Note: the PDK is modified. The flow below ran on IHP SG13G2 with a modified .lib file, in which the cells' delays, pin capacitances and power were randomly rescaled. The results are therefore not those of the original IHP SG13G2. The other PDK files (.lef, .gds, wire RC) are unchanged.

### config.mk
export PLATFORM = ihp-sg13g2
export DESIGN_NAME = fifo_wr_arbiter
export DESIGN_NICKNAME = d
export VERILOG_FILES = /design/src/rtl/fifo_arb_pkg.sv /design/src/rtl/fifo_rr_picker.sv /design/src/rtl/fifo_wr_arbiter.sv
export SDC_FILE = /design/constraint.sdc
export NUM_CORES = 1
export LEC_CHECK = 0
export BUFFER_PORTS_ARGS = -buffer_cell sg13g2_buf_2
export CORE_MARGIN = 35
export CORE_UTILIZATION = 30
export CTS_CLUSTER_DIAMETER = 30
export DETAILED_ROUTE_END_ITERATION = 10
export GPL_ROUTABILITY_DRIVEN = 0
export LIB_FILES = /design/modified/sg13g2_stdcell_typ_1p20V_25C.lib
export PLACE_DENSITY = 0.65
export SYNTH_ARGS = -nofsm -noshare
export SYNTH_HDL_FRONTEND = slang
export SYNTH_SLANG_ARGS = --single-unit
### constraint.sdc
create_clock -name clk -period 1.6 [get_ports clk]
set_input_delay 0.16 -clock clk [delete_from_list [all_inputs] [get_ports clk]]
set_output_delay 0.16 -clock clk [all_outputs]
set_load 0.01 [all_outputs]
### src/rtl/fifo_arb_pkg.sv
// Shared types and helpers for the round-robin FIFO write arbiter.
package fifo_arb_pkg;

  typedef enum logic [0:0] {
    IDLE  = 1'b0,
    BURST = 1'b1
  } arb_state_e;

  localparam int STAT_W     = 16;
  localparam int BEAT_CNT_W = 8;

  // Width of a requester index; never narrower than one bit.
  function automatic int id_w(input int n);
    return (n > 1) ? $clog2(n) : 1;
  endfunction

endpackage

### src/rtl/fifo_rr_picker.sv
// Combinational round-robin picker: first set request scanning upward from last_grant+1.
module fifo_rr_picker
  import fifo_arb_pkg::*;
#(
  parameter int N_REQ = 4,
  localparam int ID_W = id_w(N_REQ)
) (
  input  logic [N_REQ-1:0] req,
  input  logic [ID_W-1:0]  last_grant,
  output logic             pick_valid,
  output logic [ID_W-1:0]  pick_id
);

  logic [ID_W-1:0] cand;

  // Walk the offsets from farthest to nearest so the nearest hit is the one that sticks.
  always_comb begin
    pick_valid = 1'b0;
    pick_id    = '0;
    cand       = '0;
    for (int i = N_REQ; i >= 1; i--) begin
      cand = ID_W'((int'(last_grant) + i) % N_REQ);
      if (req[cand]) begin
        pick_valid = 1'b1;
        pick_id    = cand;
      end
    end
  end

endmodule

### src/rtl/fifo_wr_arbiter.sv
// Round-robin burst arbiter driving a single FIFO write port.
// Optional statistics counters are built when FIFO_ARB_STATS_EN is defined.
module fifo_wr_arbiter
  import fifo_arb_pkg::*;
#(
  parameter int N_REQ     = 4,
  parameter int DATA_W    = 32,
  parameter int MAX_BURST = 8,
  localparam int ID_W     = id_w(N_REQ)
) (
  input  logic                          clk,
  input  logic                          rst_n,
  input  logic [N_REQ-1:0]              req_valid,
  input  logic [N_REQ-1:0][DATA_W-1:0]  req_data,
  input  logic [N_REQ-1:0]              req_last,
  output logic [N_REQ-1:0]              req_ready,
  input  logic                          fifo_full,
  output logic                          fifo_wr_en,
  output logic [DATA_W-1:0]             fifo_wr_data,
`ifdef FIFO_ARB_STATS_EN
  input  logic                          stat_clr,
  output logic [N_REQ-1:0][STAT_W-1:0]  stat_beats,
  output logic [STAT_W-1:0]             stat_full_stall,
`endif
  output logic [ID_W-1:0]               grant_id,
  output logic                          busy
);

  arb_state_e            state;
  logic [ID_W-1:0]       last_grant;
  logic [BEAT_CNT_W-1:0] beat_cnt;
  logic                  pick_valid;
  logic [ID_W-1:0]       pick_id;
  logic                  accept;
  logic                  burst_end;

  fifo_rr_picker #(.N_REQ(N_REQ)) u_picker (
    .req        (req_valid),
    .last_grant (last_grant),
    .pick_valid (pick_valid),
    .pick_id    (pick_id)
  );

  assign busy      = (state == BURST);
  assign accept    = busy && req_valid[grant_id] && !fifo_full;
  // A last beat that also hits the burst limit still ends the burst only once.
  assign burst_end = accept &&
                     (req_last[grant_id] || (beat_cnt == BEAT_CNT_W'(MAX_BURST - 1)));

  always_comb begin
    req_ready    = '0;
    fifo_wr_data = '0;
    if (busy) begin
      req_ready[grant_id] = !fifo_full;
      fifo_wr_data        = req_data[grant_id];
    end
  end

  assign fifo_wr_en = accept;

  always_ff @(posedge clk) begin
    if (!rst_n) begin
      state      <= IDLE;
      grant_id   <= '0;
      last_grant <= ID_W'(N_REQ - 1);
      beat_cnt   <= '0;
    end else begin
      case (state)
        IDLE: begin
          if (pick_valid) begin
            state    <= BURST;
            grant_id <= pick_id;
          end
        end
        BURST: begin
          if (burst_end) begin
            state      <= IDLE;
            last_grant <= grant_id;
            beat_cnt   <= '0;
          end else if (accept) begin
            beat_cnt <= beat_cnt + 1'b1;
          end
        end
        default: state <= IDLE;
      endcase
    end
  end

`ifdef FIFO_ARB_STATS_EN
  function automatic logic [STAT_W-1:0] sat_inc(input logic [STAT_W-1:0] v);
    return (v == '1) ? v : v + 1'b1;
  endfunction

  always_ff @(posedge clk) begin
    if (!rst_n || stat_clr) begin
      stat_beats      <= '0;
      stat_full_stall <= '0;
    end else begin
      if (accept) begin
        stat_beats[grant_id] <= sat_inc(stat_beats[grant_id]);
      end
      if (busy && req_valid[grant_id] && fifo_full) begin
        stat_full_stall <= sat_inc(stat_full_stall);
      end
    end
  end
`endif

endmodule

### ihp-sg13g2_excerpts/config.mk
# From ihp-sg13g2/config.mk (excerpt)
# A value set with ?= is a default, which the design's own settings replace.
export DONT_USE_CELLS += \
sg13g2_lgcp_1 \
sg13g2_sighold \
sg13g2_slgcp_1 \
sg13g2_dfrbp_2
export IO_PLACER_V ?= Metal2
export IO_PLACER_H ?= Metal3
export MIN_ROUTING_LAYER    ?= Metal2
export MAX_ROUTING_LAYER    ?= Metal5
### ihp-sg13g2_excerpts/tech.lef
# From ihp-sg13g2/lef/sg13g2_tech.lef (excerpt)
LAYER Metal1
  TYPE ROUTING ;
  DIRECTION HORIZONTAL ;
  PITCH 0.42 ;
  WIDTH 0.16 ;
END Metal1
LAYER Metal2
  TYPE ROUTING ;
  DIRECTION VERTICAL ;
  PITCH 0.48 ;
  WIDTH 0.20 ;
END Metal2
LAYER Metal3
  TYPE ROUTING ;
  DIRECTION HORIZONTAL ;
  PITCH 0.42 ;
  WIDTH 0.20 ;
END Metal3
LAYER Metal4
  TYPE ROUTING ;
  DIRECTION VERTICAL ;
  PITCH 0.48 ;
  WIDTH 0.20 ;
END Metal4
LAYER Metal5
  TYPE ROUTING ;
  DIRECTION HORIZONTAL ;
  PITCH 0.42 ;
  WIDTH 0.20 ;
END Metal5
# From ihp-sg13g2/lef/sg13g2_stdcell.lef (excerpt)
SITE CoreSite
  CLASS CORE ;
  SIZE 0.48 BY 3.78 ;
END CoreSite
### ihp-sg13g2_excerpts/setRC.tcl
# From ihp-sg13g2/setRC.tcl (excerpt)
# kohm/um and pF/um, for estimates until the routed wires are extracted.
set_layer_rc -layer Metal2 -resistance 2.53519E-03 -capacitance 1.69121E-04
set_layer_rc -layer Metal3 -resistance 1.54329E-03 -capacitance 1.82832E-04
set_layer_rc -layer Metal4 -resistance 6.31424E-04 -capacitance 1.66454E-04
set_layer_rc -layer Metal5 -resistance 6.84051E-04 -capacitance 8.57431E-05
set_wire_rc -signal -resistance 2.07259E-03 -capacitance 1.73072E-04
set_wire_rc -clock -resistance 2.48603E-03 -capacitance 1.44812E-04
### ihp-sg13g2_excerpts/modified/cells.lib
/* Modified .lib (not the original IHP SG13G2 values) */
/* Excerpt of the modified library that the flow read. Cells: for some kinds of gate, the type with
   the most instances after synthesis (run 1). Some cells of the worst setup path after synthesis
   (run 1) are included. Delay tables are given for some arcs of that path, cut to the rows and
   columns near its slews and loads. Of an arc's conditions, only those that set its delay on the
   path are kept. Further tables are examples, with their first few index points only. Other cells,
   attributes and tables are omitted. */
/* /design/modified/sg13g2_stdcell_typ_1p20V_25C.lib (modified) */
library (sg13g2_stdcell_typ_1p20V_25C) {
  delay_model : table_lookup;
  capacitive_load_unit (1,pf);
  leakage_power_unit : "1pW";
  time_unit : "1ns";
  voltage_unit : "1V";
  nom_voltage : 1.2;
  power_lut_template (POWER_7x7ds1) {
    variable_1 : input_transition_time;
    variable_2 : total_output_net_capacitance;
  }
  lu_table_template (TIMING_DELAY_7x7ds1) {
    variable_1 : input_net_transition;
    variable_2 : total_output_net_capacitance;
  }
  power_lut_template (passive_POWER_7x1ds1) {
    variable_1 : input_transition_time;
  }
  cell (sg13g2_a21oi_1) {
    area : 9.072;
    cell_leakage_power : 224.375;
    pin (Y) {
      direction : "output";
      function : "!((A1*A2)+B1)";
    }
    pin (A1) {
      direction : "input";
      capacitance : 0.00295364;
    }
    pin (A2) {
      direction : "input";
      capacitance : 0.0029885;
    }
    pin (B1) {
      direction : "input";
      capacitance : 0.00282072;
    }
  }
  cell (sg13g2_a21oi_2) {
    area : 14.5152;
    pin (Y) {
      direction : "output";
      function : "!((A1*A2)+B1)";
      timing () {
        related_pin : "A1";
        timing_sense : negative_unate;
        timing_type : combinational;
        cell_rise (TIMING_DELAY_7x7ds1) {
          index_1 ("0.0186, 0.0966");
          index_2 ("0.001, 0.0468");
          values ( \
            "0.0678758, 0.283847", \
            "0.107004, 0.33532" \
          );
        }
      }
    }
    pin (A1) {
      direction : "input";
      capacitance : 0.00569678;
    }
    pin (A2) {
      direction : "input";
      capacitance : 0.00595867;
    }
    pin (B1) {
      direction : "input";
      capacitance : 0.00552731;
    }
  }
  cell (sg13g2_and2_1) {
    area : 9.072;
    cell_leakage_power : 203.663;
    pin (X) {
      direction : "output";
      function : "(A*B)";
      timing () {
        related_pin : "A";
        timing_sense : positive_unate;
        timing_type : combinational;
        cell_rise (TIMING_DELAY_7x7ds1) {
          index_1 ("0.0186, 0.0966, 0.174");
          index_2 ("0.001, 0.0234");
          values ( \
            "0.118673, 0.241797", \
            "0.176292, 0.301159", \
            "0.214104, 0.340449" \
          );
        }
      }
      internal_power () {
        related_pin : "B";
        rise_power (POWER_7x7ds1) {
          index_1 ("0.0186, 0.0966");
          index_2 ("0.001, 0.0234");
          values ( \
            "0.0113632, 0.0119484", \
            "0.0110047, 0.0115286" \
          );
        }
      }
    }
    pin (A) {
      direction : "input";
      capacitance : 0.00256799;
    }
    pin (B) {
      direction : "input";
      capacitance : 0.00256148;
    }
  }
  cell (sg13g2_buf_8) {
    area : 23.5872;
    cell_leakage_power : 1510.06;
    pin (X) {
      direction : "output";
      function : "A";
      timing () {
        related_pin : "A";
        timing_sense : positive_unate;
        timing_type : combinational;
        cell_rise (TIMING_DELAY_7x7ds1) {
          index_1 ("0.0966, 0.174, 0.3294");
          index_2 ("0.001, 0.1872");
          values ( \
            "0.167685, 0.300174", \
            "0.211714, 0.347718", \
            "0.275381, 0.419374" \
          );
        }
      }
    }
    pin (A) {
      direction : "input";
      capacitance : 0.00822315;
    }
  }
  cell (sg13g2_dfrbpq_1) {
    area : 48.9888;
    cell_leakage_power : 709.617;
    pin (Q) {
      direction : "output";
      function : "IQ";
      timing () {
        related_pin : "CLK";
        timing_sense : non_unate;
        timing_type : rising_edge;
        cell_rise (TIMING_DELAY_7x7ds1) {
          index_1 ("0.0186, 0.0966");
          index_2 ("0.001, 0.0234, 0.039");
          values ( \
            "0.243847, 0.345627, 0.4132", \
            "0.302457, 0.405135, 0.472889" \
          );
        }
      }
    }
    pin (CLK) {
      direction : "input";
      capacitance : 0.00246502;
      internal_power () {
        rise_power (passive_POWER_7x1ds1) {
          index_1 ("0.0186, 0.0966, 0.174");
          values ( \
            "0.0151341, 0.0146049, 0.0146411" \
          );
        }
      }
    }
    pin (D) {
      direction : "input";
      capacitance : 0.00126346;
    }
    pin (RESET_B) {
      direction : "input";
      capacitance : 0.00452713;
    }
    ff (IQ,IQN) {
      clear : "RESET_B'";
      clocked_on : "CLK";
      next_state : "D";
    }
  }
  cell (sg13g2_inv_1) {
    area : 5.4432;
    cell_leakage_power : 93.8748;
    pin (Y) {
      direction : "output";
      function : "!(A)";
      timing () {
        related_pin : "A";
        timing_sense : negative_unate;
        timing_type : combinational;
        cell_rise (TIMING_DELAY_7x7ds1) {
          index_1 ("0.0186, 0.0966, 0.174");
          index_2 ("0.001, 0.0234");
          values ( \
            "0.0232381, 0.0959335", \
            "0.0450117, 0.143938", \
            "0.055889, 0.181964" \
          );
        }
      }
    }
    pin (A) {
      direction : "input";
      capacitance : 0.0029248;
    }
  }
  cell (sg13g2_mux2_1) {
    area : 18.144;
    pin (X) {
      direction : "output";
      function : "(!S*A0)+(S*A1)";
      timing () {
        related_pin : "S";
        timing_sense : negative_unate;
        timing_type : combinational;
        when : "(A0 * !A1)";
        cell_fall (TIMING_DELAY_7x7ds1) {
          index_1 ("0.0966, 0.174");
          index_2 ("0.001, 0.0234");
          values ( \
            "0.256268, 0.354616", \
            "0.287966, 0.386138" \
          );
        }
      }
    }
    pin (A0) {
      direction : "input";
      capacitance : 0.00241908;
    }
    pin (A1) {
      direction : "input";
      capacitance : 0.00250961;
    }
    pin (S) {
      direction : "input";
      capacitance : 0.00439377;
    }
  }
  cell (sg13g2_mux4_1) {
    area : 38.1024;
    cell_leakage_power : 957.849;
    pin (X) {
      direction : "output";
      function : "(A0*(!S0*!S1))+(A1*(S0*!S1))+(A2*(!S0*S1))+(A3*(S0*S1))";
      timing () {
        related_pin : "S0";
        timing_sense : negative_unate;
        timing_type : combinational;
        when : "(A2 * !A3 * S1)";
        cell_fall (TIMING_DELAY_7x7ds1) {
          index_1 ("0.0186, 0.0966");
          index_2 ("0.001, 0.0234, 0.039");
          values ( \
            "0.290304, 0.410911, 0.470847", \
            "0.349298, 0.469694, 0.529792" \
          );
        }
      }
      internal_power () {
        related_pin : "S1";
        rise_power (POWER_7x7ds1) {
          index_1 ("0.0186, 0.0966, 0.174");
          index_2 ("0.001, 0.0234");
          values ( \
            "0.00780829, 0.00812245", \
            "0.00811636, 0.00849688", \
            "0.00840191, 0.00868972" \
          );
        }
      }
    }
    pin (A0) {
      direction : "input";
      capacitance : 0.00242069;
    }
    pin (A1) {
      direction : "input";
      capacitance : 0.00240097;
    }
    pin (A2) {
      direction : "input";
      capacitance : 0.00241951;
    }
    pin (A3) {
      direction : "input";
      capacitance : 0.00247324;
    }
    pin (S0) {
      direction : "input";
      capacitance : 0.00717644;
    }
    pin (S1) {
      direction : "input";
      capacitance : 0.0043657;
    }
  }
  cell (sg13g2_nand4_1) {
    area : 10.8864;
    cell_leakage_power : 139.189;
    pin (Y) {
      direction : "output";
      function : "!(A*B*C*D)";
      timing () {
        related_pin : "A";
        timing_sense : negative_unate;
        timing_type : combinational;
        cell_rise (TIMING_DELAY_7x7ds1) {
          index_1 ("0.0186, 0.0966");
          index_2 ("0.001, 0.0234");
          values ( \
            "0.03107, 0.103458", \
            "0.0598788, 0.152758" \
          );
        }
      }
    }
    pin (A) {
      direction : "input";
      capacitance : 0.0027849;
    }
    pin (B) {
      direction : "input";
      capacitance : 0.00292003;
    }
    pin (C) {
      direction : "input";
      capacitance : 0.0029382;
    }
    pin (D) {
      direction : "input";
      capacitance : 0.00290936;
    }
  }
  cell (sg13g2_nor2_1) {
    area : 7.2576;
    cell_leakage_power : 208.138;
    pin (Y) {
      direction : "output";
      function : "!(A+B)";
      timing () {
        related_pin : "A";
        timing_sense : negative_unate;
        timing_type : combinational;
        cell_rise (TIMING_DELAY_7x7ds1) {
          index_1 ("0.0186, 0.0966");
          index_2 ("0.001, 0.0234");
          values ( \
            "0.0474011, 0.195396", \
            "0.07414, 0.230565" \
          );
        }
      }
    }
    pin (A) {
      direction : "input";
      capacitance : 0.0031319;
    }
    pin (B) {
      direction : "input";
      capacitance : 0.00300663;
    }
  }
  cell (sg13g2_o21ai_1) {
    area : 9.072;
    cell_leakage_power : 163.366;
    pin (Y) {
      direction : "output";
      function : "!((A1+A2)*B1)";
      timing () {
        related_pin : "A1";
        timing_sense : negative_unate;
        timing_type : combinational;
        cell_rise (TIMING_DELAY_7x7ds1) {
          index_1 ("0.0186, 0.0966, 0.174");
          index_2 ("0.001, 0.0234");
          values ( \
            "0.098257, 0.328732", \
            "0.140162, 0.376367", \
            "0.167409, 0.417135" \
          );
        }
      }
    }
    pin (A1) {
      direction : "input";
      capacitance : 0.00380985;
    }
    pin (A2) {
      direction : "input";
      capacitance : 0.00377488;
    }
    pin (B1) {
      direction : "input";
      capacitance : 0.00362688;
    }
  }
  cell (sg13g2_or2_1) {
    area : 9.072;
    cell_leakage_power : 263.11;
    pin (X) {
      direction : "output";
      function : "(A+B)";
      timing () {
        related_pin : "A";
        timing_sense : positive_unate;
        timing_type : combinational;
        cell_rise (TIMING_DELAY_7x7ds1) {
          index_1 ("0.0186, 0.0966, 0.174");
          index_2 ("0.001, 0.0234");
          values ( \
            "0.0907504, 0.196969", \
            "0.150584, 0.257645", \
            "0.18917, 0.297631" \
          );
        }
      }
    }
    pin (A) {
      direction : "input";
      capacitance : 0.00202437;
    }
    pin (B) {
      direction : "input";
      capacitance : 0.00188364;
    }
  }
  cell (sg13g2_tiehi) {
    area : 7.2576;
    cell_leakage_power : 94.6477;
    pin (L_HI) {
      direction : "output";
      function : "1";
    }
  }
}
# results with the modified .lib
* After elaboration in Yosys (flattened, before gate mapping) *
Cells that the tools add are included.

word-level totals
  bits of input ports = 139
  register bits after elaboration = 13
  output and inout port bits = 40

cells by class
  reductions and logical operators = 10
  $lt $le $gt $ge = 6
  mux-type cells = 31
  bitwise operators = 2
  $add $sub $neg = 5
  equality and inequality tests = 1

operators with widths
  operator               number
  $bmux W32 S2           1
  $mux W32               2
  $mux W8                2
  $lt A2 B3 Y1 const B   5
  $mux W1                13
  $bmux W1 S2            6
  $add A8 B1 Y8 const B  1
  $eq A8 B3 Y1 const B   1
  $mux W2                4
  $reduce_and A2 Y1      3
  $add A2 B1 Y2 const B  2
  $add A2 B2 Y2 const B  2
  $and A4 B4 Y4          1
  $logic_and A1 B1 Y1    4
  $mux W4                1
  $demux W1 S2           1
  $ge A2 B1 Y1 const B   1
  $pmux W1 S2            1
  $reduce_bool A2 Y1     1
  $logic_not A1 Y1       1
  $logic_or A1 B1 Y1     1
  $not A1 Y1             1

* Longest topological paths before layout *
Gate-level depths: netlist (run 1).

  depth after elaboration = 9
  mapped depth = 7
  depth with buffers taken out = 5

* Cells and area by module *
Synthesis (run 1) repeated with hierarchy kept, for this count alone.

second synthesis, totals
  cells, all modules = 174
  area, all modules = 3184.2 um^2

by module, submodules not included
  module           cells each  times used  area an instance (um^2)
  fifo_wr_arbiter  159         1           3042.7
  fifo_rr_picker   15          1           141.5

* Least setup slack after synthesis (run 1) *
OpenSTA, ideal clock, no wires.

  path kind = reg2reg
  from = reg grant_id[1]
  to = reg last_grant[1]
  arrival time = 1473 ps
  path buffers = 2
  setup time = 198 ps
  period minus slack after synthesis = 1672 ps
  path slack = -72 ps
  cell stages (with the launch flop) = 6
  path through = dfrbpq_1 buf_8 mux4_1 buf_8 a21oi_2 mux2_1

between the ends
  longest elaborated chain between the ends = 6

RTL lines
  what                                RTL line               source
  start, declared                     fifo_wr_arbiter.sv:25  output logic [ID_W-1:0] grant_id,
  start signal, assigned              fifo_wr_arbiter.sv:72  grant_id <= pick_id;
  $bmux W1 S2                         fifo_wr_arbiter.sv:45  assign accept = busy && req_valid[grant_id] && !fifo_full;
  $mux W1 (not written as such)       fifo_wr_arbiter.sv:45
  $logic_and A1 B1 Y1 (2 in a row)    fifo_wr_arbiter.sv:45
  $logic_and A1 B1 Y1                 fifo_wr_arbiter.sv:47  assign burst_end = accept &&
  $reduce_and A2 Y1 (no source line)  -
  end signal, assigned                fifo_wr_arbiter.sv:65  last_grant <= ID_W'(N_REQ - 1);
  end signal, assigned                fifo_wr_arbiter.sv:78  last_grant <= grant_id;
  end, declared                       fifo_wr_arbiter.sv:30  logic [ID_W-1:0] last_grant;

Several ways; a longest one is shown, not always the timed one. The select of a mux whose other input is x is not followed.
A chain may end at the register's enable or synchronous reset.

* Worst setup path in the final report (run 1) *
  from = reg grant_id[0]
  to = out fifo_wr_data[31]

between the ends
  longest elaborated chain between the ends = 3

RTL lines
  what                            RTL line               source
  $bmux W32 S2                    fifo_wr_arbiter.sv:55  fifo_wr_data = req_data[grant_id];
  $mux W32 (not written as such)  fifo_wr_arbiter.sv:55
  $mux W32                        fifo_wr_arbiter.sv:53  if (busy) begin
  end, declared                   fifo_wr_arbiter.sv:19  output logic [DATA_W-1:0] fifo_wr_data,

Every way passes these cells. The select of a mux whose other input is x is not followed.

* Cells and area after synthesis (run 1), for the excerpt's cell types *
instances and area
  library cell                   number  total area (um^2)
  mux4_1                         35      1333.6
  and2_1                         33      299.4
  dfrbpq_1                       13      636.9
  buf_8                          10      235.9
  nand4_1                        10      108.9
  o21ai_1                        10      90.7
  inv_1                          10      54.4
  a21oi_1                        9       81.6
  nor2_1                         7       50.8
  or2_1                          3       27.2
  mux2_1                         2       36.3
  a21oi_2                        1       14.5
  tiehi                          1       7.3
  types not in the excerpt (16)  51      488.1
  total                          195     3465.5

* Cell delays on the worst setup path before layout (run 1) *
OpenSTA, ideal clock, no wires.

start of the path
  path kind = reg2reg
  launch clock arrival = 0.0000 ns

arcs
  library cell  arc     edges       slew at the input (ns)  fanout  load (pF)  cell delay (ns)
  dfrbpq_1      CLK->Q  rise->rise  0.0000                  2       0.0184     0.3086
  buf_8         A->X    rise->rise  0.1307                  5       0.0274     0.2061
  mux4_1        S0->X   rise->fall  0.0577                  1       0.0081     0.3580
  buf_8         A->X    fall->fall  0.0806                  10      0.0310     0.1848
  a21oi_2       A1->Y   fall->rise  0.0521                  3       0.0128     0.1416
  mux2_1        S->X    rise->fall  0.1372                  1       0.0013     0.2741

at the end point
  arrival time = 1.4732 ns
  required time = 1.4016 ns
  path slack = -0.0716 ns

# results with the modified .lib
==> impl_summary.md, run 1 <==
Run status
The run finished, with violations left. The final reports fail on setup timing.

GRT
In the global route stage, Metal3 resource usage came out at around an eighth. The overall track demand over capacity in global routing is ~6.3%. The maximum number of pins on one net before global-route repair is 9. In the global route stage, Metal2 resource usage came out at ~14%.

In this run the most used layer during global routing was Metal2. The first global-routing pass estimated 20,820 um of wire. For this run the aggregate overflow at the end of global routing stands at 0.

The global-route track usage on Metal4 is 0%. The number of global-route vias before repair is ~2.4k. The number of antenna violations at the first check in global routing was 0.

CTS
The CTS H-tree depth is 1. The maximum clock path buffer count is 2. TritonCTS built the clock tree. The clock latency on the worst-skew pair is 0.34 ns. The number of CTS-inserted buffers is 3. The tree built by TritonCTS fans out to 13 sinks. Clock-pin slew was measured on the worst setup and hold paths at approximately 0.10 ns. Clock tree synthesis selected as its root buffer the cell buf_4.

Placement
The number of I/O port buffers is between 150 and 200. The HPWL after detailed placement is 14,400 um. The number of instances in the placed design is between 400 and 500.

Routing
The remaining antenna violation count is 0. For this block, the routed nets add up to about 16,000 um of wire. The total vias in the final route is about 2.4k.

In this run, the number of DRC markers left after iteration 0 of detailed routing was roughly 120. In the routed layout, each cell is associated on average with a via count of approximately 5.5. Dividing the detail-routed wire length by the instance count gives between 30 and 40 um.

After detailed routing, the number of remaining DRC violations is 0. The count of TritonRoute iterations in the first routing pass is 4.

Critical path
The critical path class is reg -> out. In this run the worst path has a maximum fanout of 8. The end of the critical path is fifo_wr_data[31].

The worst register-to-register path has a depth of 8. The slowest cell on the critical path is dfrbpq_2. The critical path endpoint category is an output pin. The startpoint type of the worst setup path is a flop.

The critical path arrival is roughly 1.9 ns. The setup check on the worst reg-to-reg path leaves a slack of -0.33 ns. The required time of the worst setup path is about 1.4 ns.

On the worst path, the slowest cell contributes a delay of approximately 0.43 ns. By instance count, the cell type seen most on the critical path is buf_2. Walking the worst path, the cells encountered are buf_16, buf_2, mux4_1, and2_1, buf_2. The reg-to-reg critical path startpoint is grant_id[0]$_SDFFE_PN0P_. In this run the critical register-to-register path is captured at beat_cnt[3]$_SDFFE_PN0P_. The worst setup path startpoint is grant_id[0]$_SDFFE_PN0P_.

STA
The number of max-fanout violations in the final report is 0. Measured against its own limit, the worst slew margin works out to about nine tenths. The number of max-slew violations in the final report is 0. The period utilization is 126.8%. The worst hold-check slack is 0.2490 ns. Setup repair after global routing could not meet its margin everywhere. The worst setup margin is -0.4285 ns. The worst-case clock skew is roughly 0.010 ns. The clock period minus worst slack is approximately 2.0 ns. Setup violations remaining at the end of the flow were counted as 49.

Derived from the worst setup path, the maximum achievable clock frequency is approximately 490 MHz. For the pin with the worst max-slew slack, the measured transition is about 0.27 ns. The final hold violation count is 0.

Final layout
The signed area change from the synthesized netlist to the final layout is 71.94%. At the end of the flow, the number of nets in the layout was 573. The fraction of final layout cells sized beyond drive strength 1 is around half.

The area occupied by registers is around 640 um^2. The repair_antennas step left the layout with diodes totalling 0. The finished layout holds ~430 standard cells, fillers aside. The total area of multi-input combinational cells is roughly 2500 um^2. The library cells used most frequently in the layout, excluding fill and tap cells, are buf_2, mux4_1, and2_1, buf_1, buf_8. The layout has approximately 630 filler cells.

The library cell used most frequently in the layout, excluding fill and tap cells, is buf_2.

Power
The power density normalized to cell area is about 300 nW/um^2. Of the total power, registers draw 35.4%. The analysis attributes to cell leakage a power of around 630 nW. For this design the total switching power over the nets is about 440 uW. The part of the power in the clock network is 8.8%. Per report_power, the combinational group accounts for a little under three fifths of the total. The fraction of power spent switching nets is approximately a quarter. The worst voltage drop across the vdd grid is about 4 mV.

The internal portion of the total power is about 1.4 mW.

Floorplanning
The number of tapcells is 0. The starting density of the core is between 30% and 40%. The number of top-level pins is 179. The number of placement rows is 27. The die outline width is 177.5 um.

The core footprint is ~11,000 um^2. Measured along the y axis, the die boundary spans 177.5 um. The full die area is approximately 31,000 um^2.

Flow run
Max-cap violations in this run came to 0.

Yosys
The average instance in the mapped netlist occupies ~18 um^2. The share of the Yosys chip area taken by registers is a little under a fifth. The yosys synthesis warning count is 1. The mapped netlist covers about 3500 um^2. Synthesis produced a netlist whose cell count is approximately 200. The count of cell types in the netlist is 29. The number of register bits inferred by synthesis is 13.

Hold path
The worst hold path class is in -> reg.
[worst min path at each step]
stage                        startpoint                  endpoint  slack [ns]  cells past startpoint
2_1_floorplan              req_valid[0]  grant_id[0]$_SDFFE_PN0P_        0.39                      3
3_3_place_gp   beat_cnt[3]$_SDFFE_PN0P_  beat_cnt[3]$_SDFFE_PN0P_        0.58                      2
3_5_place_dp   beat_cnt[3]$_SDFFE_PN0P_  beat_cnt[3]$_SDFFE_PN0P_        0.58                      2
4_1_cts                    req_valid[2]  grant_id[0]$_SDFFE_PN0P_        0.24                      4
5_1_grt                    req_valid[2]  grant_id[0]$_SDFFE_PN0P_        0.27                      4
6_report                   req_valid[2]  grant_id[0]$_SDFFE_PN0P_        0.25                      4
[per-layer routing]
layer   up-vias  wire [um]
Metal1     1247          -
Metal2     1108       7249
Metal3       47       8526
Metal4        0        134
Metal5        -          0
[synthesized netlist by cell type]
master    instances  area (um^2)
dfrbpq_1         13        636.9
o21ai_1          10        90.72
buf_4             1        14.52
nand3b_1          1        12.70
inv_2             2        14.52
buf_8            10        235.9
nand3_1           5        45.36
nand2_1           8        58.06
and3_1            3        38.10
a21oi_1           9        81.65
or2_1             3        27.22
mux2_1            2        36.29
or4_1             2        29.03
tiehi             1        7.258
nor3_1            2        18.14
nand2_2           1        10.89
nand2b_1          9        81.65
nor2b_1           2        18.14
nor4_1            6        65.32
nor2b_2           1        12.70
buf_1             5        36.29
mux4_1           35         1334
and2_1           33        299.4
nor2_1            7        50.80
and4_1            1        14.52
nand4_1          10        108.9
a21oi_2           1        14.52
buf_2             2        18.14
inv_1            10        54.43
[state kept, by name, indices dropped and copies added (netlist names)]
register / cells
last_grant: 2
beat_cnt: 8
grant_id: 2
busy: 1
[metrics by stage]
stage               setup TNS, ns  setup slack (ns)  power [mW]  area, um^2  util, %
floorplan                -0.03120          -0.01562       1.203        3556        -
detailed placement        -0.7935          -0.08481       1.533        5394    49.38
finish                     -15.68           -0.4285       1.814        5958    54.54
global route               -19.63           -0.4955       1.875        5958    54.54
global placement          -0.2669          -0.05185       1.521        5394    49.38
CTS                        -14.53           -0.4127       1.747        5739    52.53
[kinds of logic (layout without fill, tap and decap cells)]
group / Yosys count / count (layout) / share of synthesized area [%]
other: 1 / 13 / 0.2094
and+or+nand+nor: 94 / 94 / 25.71
buffers and inverters: 30 / 256 / 10.79
muxes: 37 / 37 / 39.53
AOI/OAI and AO/OA: 20 / 20 / 5.393
DFF: 13 / 13 / 18.38
[what timing repair did]
item | CTS | global route
setup buffers | 11 | 3
gates resized for setup | 28 | 18
endpoints found under the setup margin | 50 | 51
pin swaps | 14 | 2
endpoints found under the hold margin | 0 | 0
hold buffers | 0 | 0
gates cloned | 0 | 0
[power groups by stage]
stage	Combinational (mW)	Sequential, mW	Clock, mW
finish	1.01	0.642	0.160
CTS	0.944	0.638	0.165
floorplan	0.550	0.653	0
global route	1.06	0.642	0.173
detailed placement	0.877	0.656	0
global placement	0.865	0.656	0
[final cells by class]
| type | count | share of cell area [%] |
|---|---|---|
| multi-input combinational | 151 | 41.50 |
| timing repair buffer | 240 | 43.88 |
| clock buffer | 4 | 0.8831 |
| inverter | 12 | 1.401 |
| sequential | 13 | 10.75 |
| tie | 13 | 1.583 |
[critical path, delay by kind of cell, from the launching register on]
family | cells | cell delay [ns]
simple gates | 1 | 0.18
mux | 1 | 0.33
buf+inv | 3 | 0.59
flops | 1 | 0.43
No activity file was read; power rests on OpenSTA's default activity.
==> run 2, diff against run 1 <==
Settings changed: CORE_MARGIN 35 to unset, RECOVER_POWER set to 25.
# results with the modified .lib
==> impl_summary.md, run 2 (synthesis results as in run 1) <==
Routing
The remaining antenna violation count is 0 (unchanged). The total vias in the final route was 2,332 (-2.9%). The number of DRC violations after detailed-routing iteration 0 is 102 (-11%).

The count of TritonRoute iterations in the first routing pass is 4 (unchanged). The remaining routing DRC violations came to 0 (unchanged). The total routed wirelength is 12,630 um (-21%). The routed wirelength normalized by instance count was 29.45 um (-20%).

The number of vias per cell is 5.436 (-2.0%).

Floorplanning
The number of placement rows is 28 (+3.7%). The starting density of the core was 30.59% (-1.1 points). The core footprint came to 11,330 um^2 (+3.7%). The number of tapcells came to 0 (unchanged). The die height came to 142.5 um (-20%). The number of top-level pins is 179 (unchanged). The die outline width came to 142.5 um (-20%). The full die area was 20,300 um^2 (-36%).

Power
The static leakage came to 670.0 nW (+6.2%). The power density normalized to cell area is 305.3 nW/um^2 (+0.29%). The fraction of power consumed by combinational cells is 56.1% (+0.3 points). The register share of total power was 35.1% (-0.3 points). The part of the power in the clock network is 8.8% (about the same). The worst voltage drop across the vdd grid was 5.533 mV (+35%).

The design internal power is 1.392 mW (+1.6%). The power spent charging and discharging nets is 432.5 uW (-2.4%). The fraction of power spent switching nets came to 23.70% (-0.73 points).

Final layout
The fraction of final layout cells sized beyond drive strength 1 was 52.68% (+1.2 points). The count of nets after finishing is 569 (-0.70%). The largest register by flop count is beat_cnt. Leaving out fill and tap cells, the most frequent cell in the layout is buf_2. The number of antenna cells inserted is 0 (unchanged).

The post-route cell area was 5978 um^2 (+0.33%). The area growth from synthesis to layout is 72.51%. The library cells used most frequently in the layout, excluding fill and tap cells, are buf_2, mux4_1, and2_1, buf_1, buf_8. The largest registers in the layout are beat_cnt (8), grant_id (2), last_grant (2). The flip-flop count of the largest register, all copies and words added is 8 (unchanged).

STA
Setup repair after global routing could not meet its margin everywhere. The clock period minus worst slack is 2.080 ns (+0.05193 ns). The normalized max-slew margin is 87.37% (-1.7 points). The upper clock frequency limit is 480.7 MHz (-2.5%). The final count of negative-setup-slack endpoints was 48 (-2.0%).

The final hold violation count is 0 (unchanged). The number of max-fanout violations in the final report was 0 (unchanged). The transition time at the pin with the least slew margin is 0.3166 ns (+0.04231 ns). The final sum of negative setup slack is -16.90 ns (-1.221 ns). The worst-case clock skew was 0.01068 ns (+0.0005151 ns).

The worst setup margin came to -0.4805 ns (-0.05193 ns). The period utilization is 130.0% (+3.2 points). The number of max-slew violations in the final report came to 0 (unchanged).

Placement
The setup slack after placement is -0.1052 ns (-0.02039 ns). The HPWL after detailed placement is 10,970 um (-24%). The area after detailed placement is 5469 um^2 (+1.4%). The number of I/O port buffers is 178 (unchanged).

Hold path
The min-delay analysis places its worst path in the category in -> reg. The depth of the worst hold-timing path came to 4 (unchanged).

GRT
The overall track demand over capacity in global routing was 7.797% (+1.5 points). The number of antenna violations at the first check in global routing is 0 (unchanged). The number of global-route vias before repair is 2,367 (-0.96%). The total congestion overflow is 0 (unchanged).

The global-route wire length before repair is 17,650 um (-15%). The maximum number of pins on one net before global-route repair was 9 (unchanged).

Critical path
The worst setup path is of the reg -> reg kind. The required time of the worst setup path is 1.74 ns (+0.30 ns). The count of cells along the worst register-to-register path was 6 (-2). The critical path arrival is 2.22 ns (+0.35 ns). The startpoint type of the worst setup path is a flop. The worst setup path is captured at a flop.

The maximum fanout encountered on the critical timing path came to 7 (-1). The setup slack of the most critical reg-to-reg path is -0.48 ns (-0.15 ns).

CTS
The maximum clock path buffer count is 2 (unchanged). The clock latency on the worst-skew pair was 0.34 ns (about the same). The CTS H-tree depth is 1 (unchanged). The clock-pin slew reported for the worst setup and hold paths after clock tree synthesis came to 0.10 ns (about the same). The hold buffer count at cts came to 0 (unchanged). The CTS tree is done. The CTS sink count is 13 (unchanged). The number of CTS-inserted buffers was 3 (unchanged). In this run the clock root is driven by a buf_4.

Run status
The checks that failed: setup timing. The flow ran to the end, but the final reports show violations.

Flow run
The max-cap check violation count is 0 (unchanged).
[run 2: through the flow]
stage | hold slack (ns) | power [mW] | utilization (%) | instances
finish | 0.2553 | 1.825 | 52.77 | 429
global route | 0.2807 | 1.896 | 52.77 | 429
CTS | 0.2357 | 1.769 | 50.99 | 424
detailed placement | 0.5906 | 1.557 | 48.27 | 411
global placement | 0.5709 | 1.545 | 48.27 | 411
floorplan | 0.3917 | 1.203 | - | 207
[run 2: layout make-up]
| cell class | instances | area (um^2) |
|---|---|---|
| clock buffer | 4 | 52.62 |
| fill | 666 | 5351 |
| inverter | 12 | 90.72 |
| multi-input combinational | 151 | 2491 |
| sequential | 13 | 640.5 |
| tie | 13 | 94.35 |
| timing repair buffer | 236 | 2609 |
[run 2: repair_timing]
item                       CTS  global route
pin swaps                    1            10
resized for setup           20            23
setup endpoints to repair   47            49
setup buffers                9             6
[run 2: power by group through the flow]
stage | Combinational, mW | Sequential [mW] | Clock (mW)
3_3_place_gp | 0.886 | 0.659 | 0
3_5_place_dp | 0.897 | 0.660 | 0
2_1_floorplan | 0.550 | 0.653 | 0
6_report | 1.02 | 0.641 | 0.160
4_1_cts | 0.969 | 0.640 | 0.160
5_1_grt | 1.08 | 0.642 | 0.174
[run 2: routing by layer]
layer	share of wire [%]	wire length [um]	up-vias	track usage [%]
Metal1	-	-	1243	-
Metal2	50	6300	1054	19.16
Metal3	49	6162	35	12.73
Metal4	1.4	171	0	0
Metal5	0	0	-	0
[run 2: path summary, 6_finish.rpt]
path | end | from
setup / recovery | beat_cnt[2]$_SDFFE_PN0P_ | grant_id[0]$_SDFFE_PN0P_
hold / removal | grant_id[0]$_SDFFE_PN0P_ | req_valid[0]
setup reg to reg | beat_cnt[2]$_SDFFE_PN0P_ | grant_id[0]$_SDFFE_PN0P_
hold reg to reg | beat_cnt[3]$_SDFFE_PN0P_ | beat_cnt[3]$_SDFFE_PN0P_
[run 2: worst max-delay path, cell delays in order (launching register included)]
cell	delay [ns]
dfrbpq_2	0.44
buf_1	0.24
buf_8	0.20
buf_8	0.15
mux4_1	0.34
or4_1	0.38
a21oi_1	0.14
==> run 3, diff against run 2 <==
--- a/config.mk
+++ b/config.mk
@@ -12,5 +12,4 @@
 export GPL_ROUTABILITY_DRIVEN = 0
 export LIB_FILES = /design/modified/sg13g2_stdcell_typ_1p20V_25C.lib
-export PLACE_DENSITY = 0.65
 export RECOVER_POWER = 25
 export SYNTH_ARGS = -nofsm -noshare
==> constraint.sdc (replaced) <==
create_clock -name clk -period 1.6 [get_ports clk]
set_input_delay 0.08 -clock clk [delete_from_list [all_inputs] [get_ports clk]]
set_output_delay 0.08 -clock clk [all_outputs]
set_load 0.01 [all_outputs]
# results with the modified .lib
==> impl_summary.md, run 3 (synthesis results as in run 1) <==
GRT
The total congestion overflow was 0 (unchanged). The number of antenna violations at the first check in global routing is 0 (unchanged). The overall track demand over capacity in global routing is 7.762% (-0.035 points). The maximum number of pins on one net before global-route repair is 9 (unchanged). The number of global-route vias before repair is 2,398 (+1.3%). The global-route wire length before repair came to 17,390 um (-1.5%).

Floorplanning
The starting density of the core is 30.59% (unchanged). The number of top-level pins is 179 (unchanged). The full die area is 20,300 um^2 (unchanged). The number of placement rows is 28 (unchanged).

The die height is 142.5 um (unchanged). The number of tapcells was 0 (unchanged). The core footprint is 11,330 um^2 (unchanged). The die outline width is 142.5 um (unchanged).

Final layout
The largest registers in the layout are beat_cnt (8), grant_id (2), last_grant (2). The total of fill cells in the finished design came to 657 (-1.4%). The signed area change from the synthesized netlist to the final layout is 68.95%. The count of nets after finishing is 564 (-0.88%). More flip-flops sit in one register than any other, and that register is beat_cnt.

The flip-flop count of the largest register, all copies and words added came to 8 (unchanged). Leaving out fill and tap cells, the most frequent cells in the layout are buf_2, mux4_1, and2_1, buf_1, buf_8. The fraction of final layout cells sized beyond drive strength 1 is 51.89% (-0.79 points).

The leading cell type in the layout, fill and taps excluded is buf_2. The final non-filler cell total is 424 (-1.2%). The number of antenna cells inserted was 0 (unchanged).

CTS
The CTS sink count is 13 (unchanged). The CTS tree is done. CTS placed an instance of buf_4 at the clock tree root. The clock-pin slew reported for the worst setup and hold paths after clock tree synthesis is 0.09 ns (about the same).

The CTS H-tree depth is 1 (unchanged). The clock latency on the worst-skew pair is 0.34 ns (about the same). The maximum clock path buffer count is 2 (unchanged). The number of CTS-inserted buffers was 3 (unchanged).

The hold buffer count at cts is 0 (unchanged).

Critical path
The critical path arrival is 1.83 ns (-0.39 ns). STA classifies the critical path startpoint as a flop. The critical path class is reg -> out. The required time of the worst setup path was 1.52 ns (-0.22 ns). The maximum fanout encountered on the critical timing path is 8 (+1). The critical path goes through buf_16, buf_16, mux4_1, and2_1, buf_2.

The delay of the slowest cell on the worst path came to 0.40 ns (-0.04 ns). The number of buffers and inverters on the critical path was 3 (unchanged). By instance count, the cell type seen most on the critical path is buf_16. The slowest cell on the critical path is dfrbpq_2. The top cell family by delay on the critical path is buffers and inverters.

The critical path endpoint category is an output pin.

Flow run
The max-cap check violation count is 0 (unchanged).

STA
The final hold violation count is 0 (unchanged). The number of max-slew violations in the final report was 0 (unchanged). The upper clock frequency limit was 522.2 MHz (+8.6%). The final count of negative-setup-slack endpoints is 46 (-4.2%).

The worst-case clock skew is 0.004560 ns (-0.006119 ns). Setup repair after global routing could not meet its margin everywhere. The period utilization is 119.7% (-10 points). The normalized max-slew margin is 88.22% (+0.85 points). The number of max-fanout violations in the final report is 0 (unchanged). The final sum of negative setup slack came to -10.39 ns (+6.508 ns). The transition time at the pin with the least slew margin came to 0.2953 ns (-0.02132 ns). The worst setup margin is -0.3149 ns (+0.1655 ns). The clock period minus worst slack came to 1.915 ns (-0.1655 ns).

Routing
The number of DRC violations after detailed-routing iteration 0 is 115 (+13%). The total routed wirelength is 12,630 um (about the same). The remaining routing DRC violations came to 0 (unchanged). The number of vias per cell came to 5.528 (+1.7%). The remaining antenna violation count is 0 (unchanged). The total vias in the final route was 2,344 (+0.51%). The routed wirelength normalized by instance count is 29.79 um (+1.2%). The count of TritonRoute iterations in the first routing pass was 4 (unchanged).

Power
The design internal power is 1.387 mW (-0.34%). The power density normalized to cell area is 308.5 nW/um^2 (+1.0%). The static leakage is 678.3 nW (+1.2%).

The register share of total power is 35.7% (+0.6 points). The power spent charging and discharging nets is 418.2 uW (-3.3%). The worst voltage drop across the vdd grid was 3.231 mV (-42%). The part of the power in the clock network came to 8.5% (-0.3 points). The fraction of power consumed by combinational cells is 55.8% (-0.3 points). The fraction of power spent switching nets is 23.16% (-0.54 points).

Placement
The number of I/O port buffers was 178 (unchanged). The number of instances in the placed design came to 411 (unchanged). The HPWL after detailed placement is 10,930 um (-0.30%).

Run status
The final reports fail on setup timing. The run finished, with violations left.

Hold path
The worst hold path class is in -> reg.
==> run 3: timing repair <==
action / CTS / global route
setup endpoints to repair: 43 / 48
gates resized for setup: 21 / 8
pin swaps: 17 / 19
hold endpoints to repair: 0 / 0
cloned: 0 / 0
setup buffers: 9 / 2
==> run 3: final timing paths <==
check	startpoint	to	slack, ns	cells after the start
max	grant_id[0]$_SDFFE_PN0P_	fifo_wr_data[31]	-0.31	5
min	rst_n	beat_cnt[5]$_SDFFE_PN0P_	0.18	4
max reg2reg	grant_id[0]$_SDFFE_PN0P_	last_grant[1]$_SDFFE_PN1P_	-0.29	6
min reg2reg	busy$_SDFF_PN0_	busy$_SDFF_PN0_	0.57	2
==> run 3: layout make-up <==
type / count / area (um^2) / area share [%]
clock buffers: 4 / 52.62 / 0.8987
repair buffers: 231 / 2527 / 43.17
tie cells: 13 / 94.35 / 1.611
flip-flops and latches: 13 / 642.3 / 10.97
inverters: 12 / 72.58 / 1.240
multi-input cells: 151 / 2466 / 42.11
==> run 3: power groups by stage <==
stage / registers [mW] / logic, mW / clock network, mW
2_1_floorplan: 0.653 / 0.550 / 0
3_3_place_gp: 0.658 / 0.868 / 0
3_5_place_dp: 0.658 / 0.880 / 0
4_1_cts: 0.641 / 0.959 / 0.158
5_1_grt: 0.645 / 1.06 / 0.171
6_report: 0.644 / 1.01 / 0.154
==> run 3: stage by stage <==
stage / cell area [um^2] / total power, mW / utilization [%] / worst slack [ns] / hold WS (ns)
CTS: 5719 / 1.758 / 50.48 / -0.3161 / 0.1681
global route: 5855 / 1.881 / 51.68 / -0.4178 / 0.1885
floorplan: 3556 / 1.203 / - / -0.01562 / 0.2950
detailed placement: 5401 / 1.538 / 47.68 / -0.07217 / 0.5471
finish: 5855 / 1.806 / 51.68 / -0.3149 / 0.1764
global placement: 5401 / 1.526 / 47.68 / -0.02715 / 0.5088
==> run 3: layer usage <==
metal / wire length, um / GRT usage [%] / vias up / share of wire, %
Metal2: 6104 / 18.76 / 1046 / 48
Metal1: - / - / 1230 / -
Metal5: 2 / 0 / - / 0.016
Metal3: 6180 / 12.91 / 66 / 49
Metal4: 344 / 0 / 2 / 2.7
==> run 3: tightest hold or removal path: stages <==
cell,delay (ns)
buf_2,0.14
nand2_1,0.07
nand2b_1,0.08
nand3_1,0.09
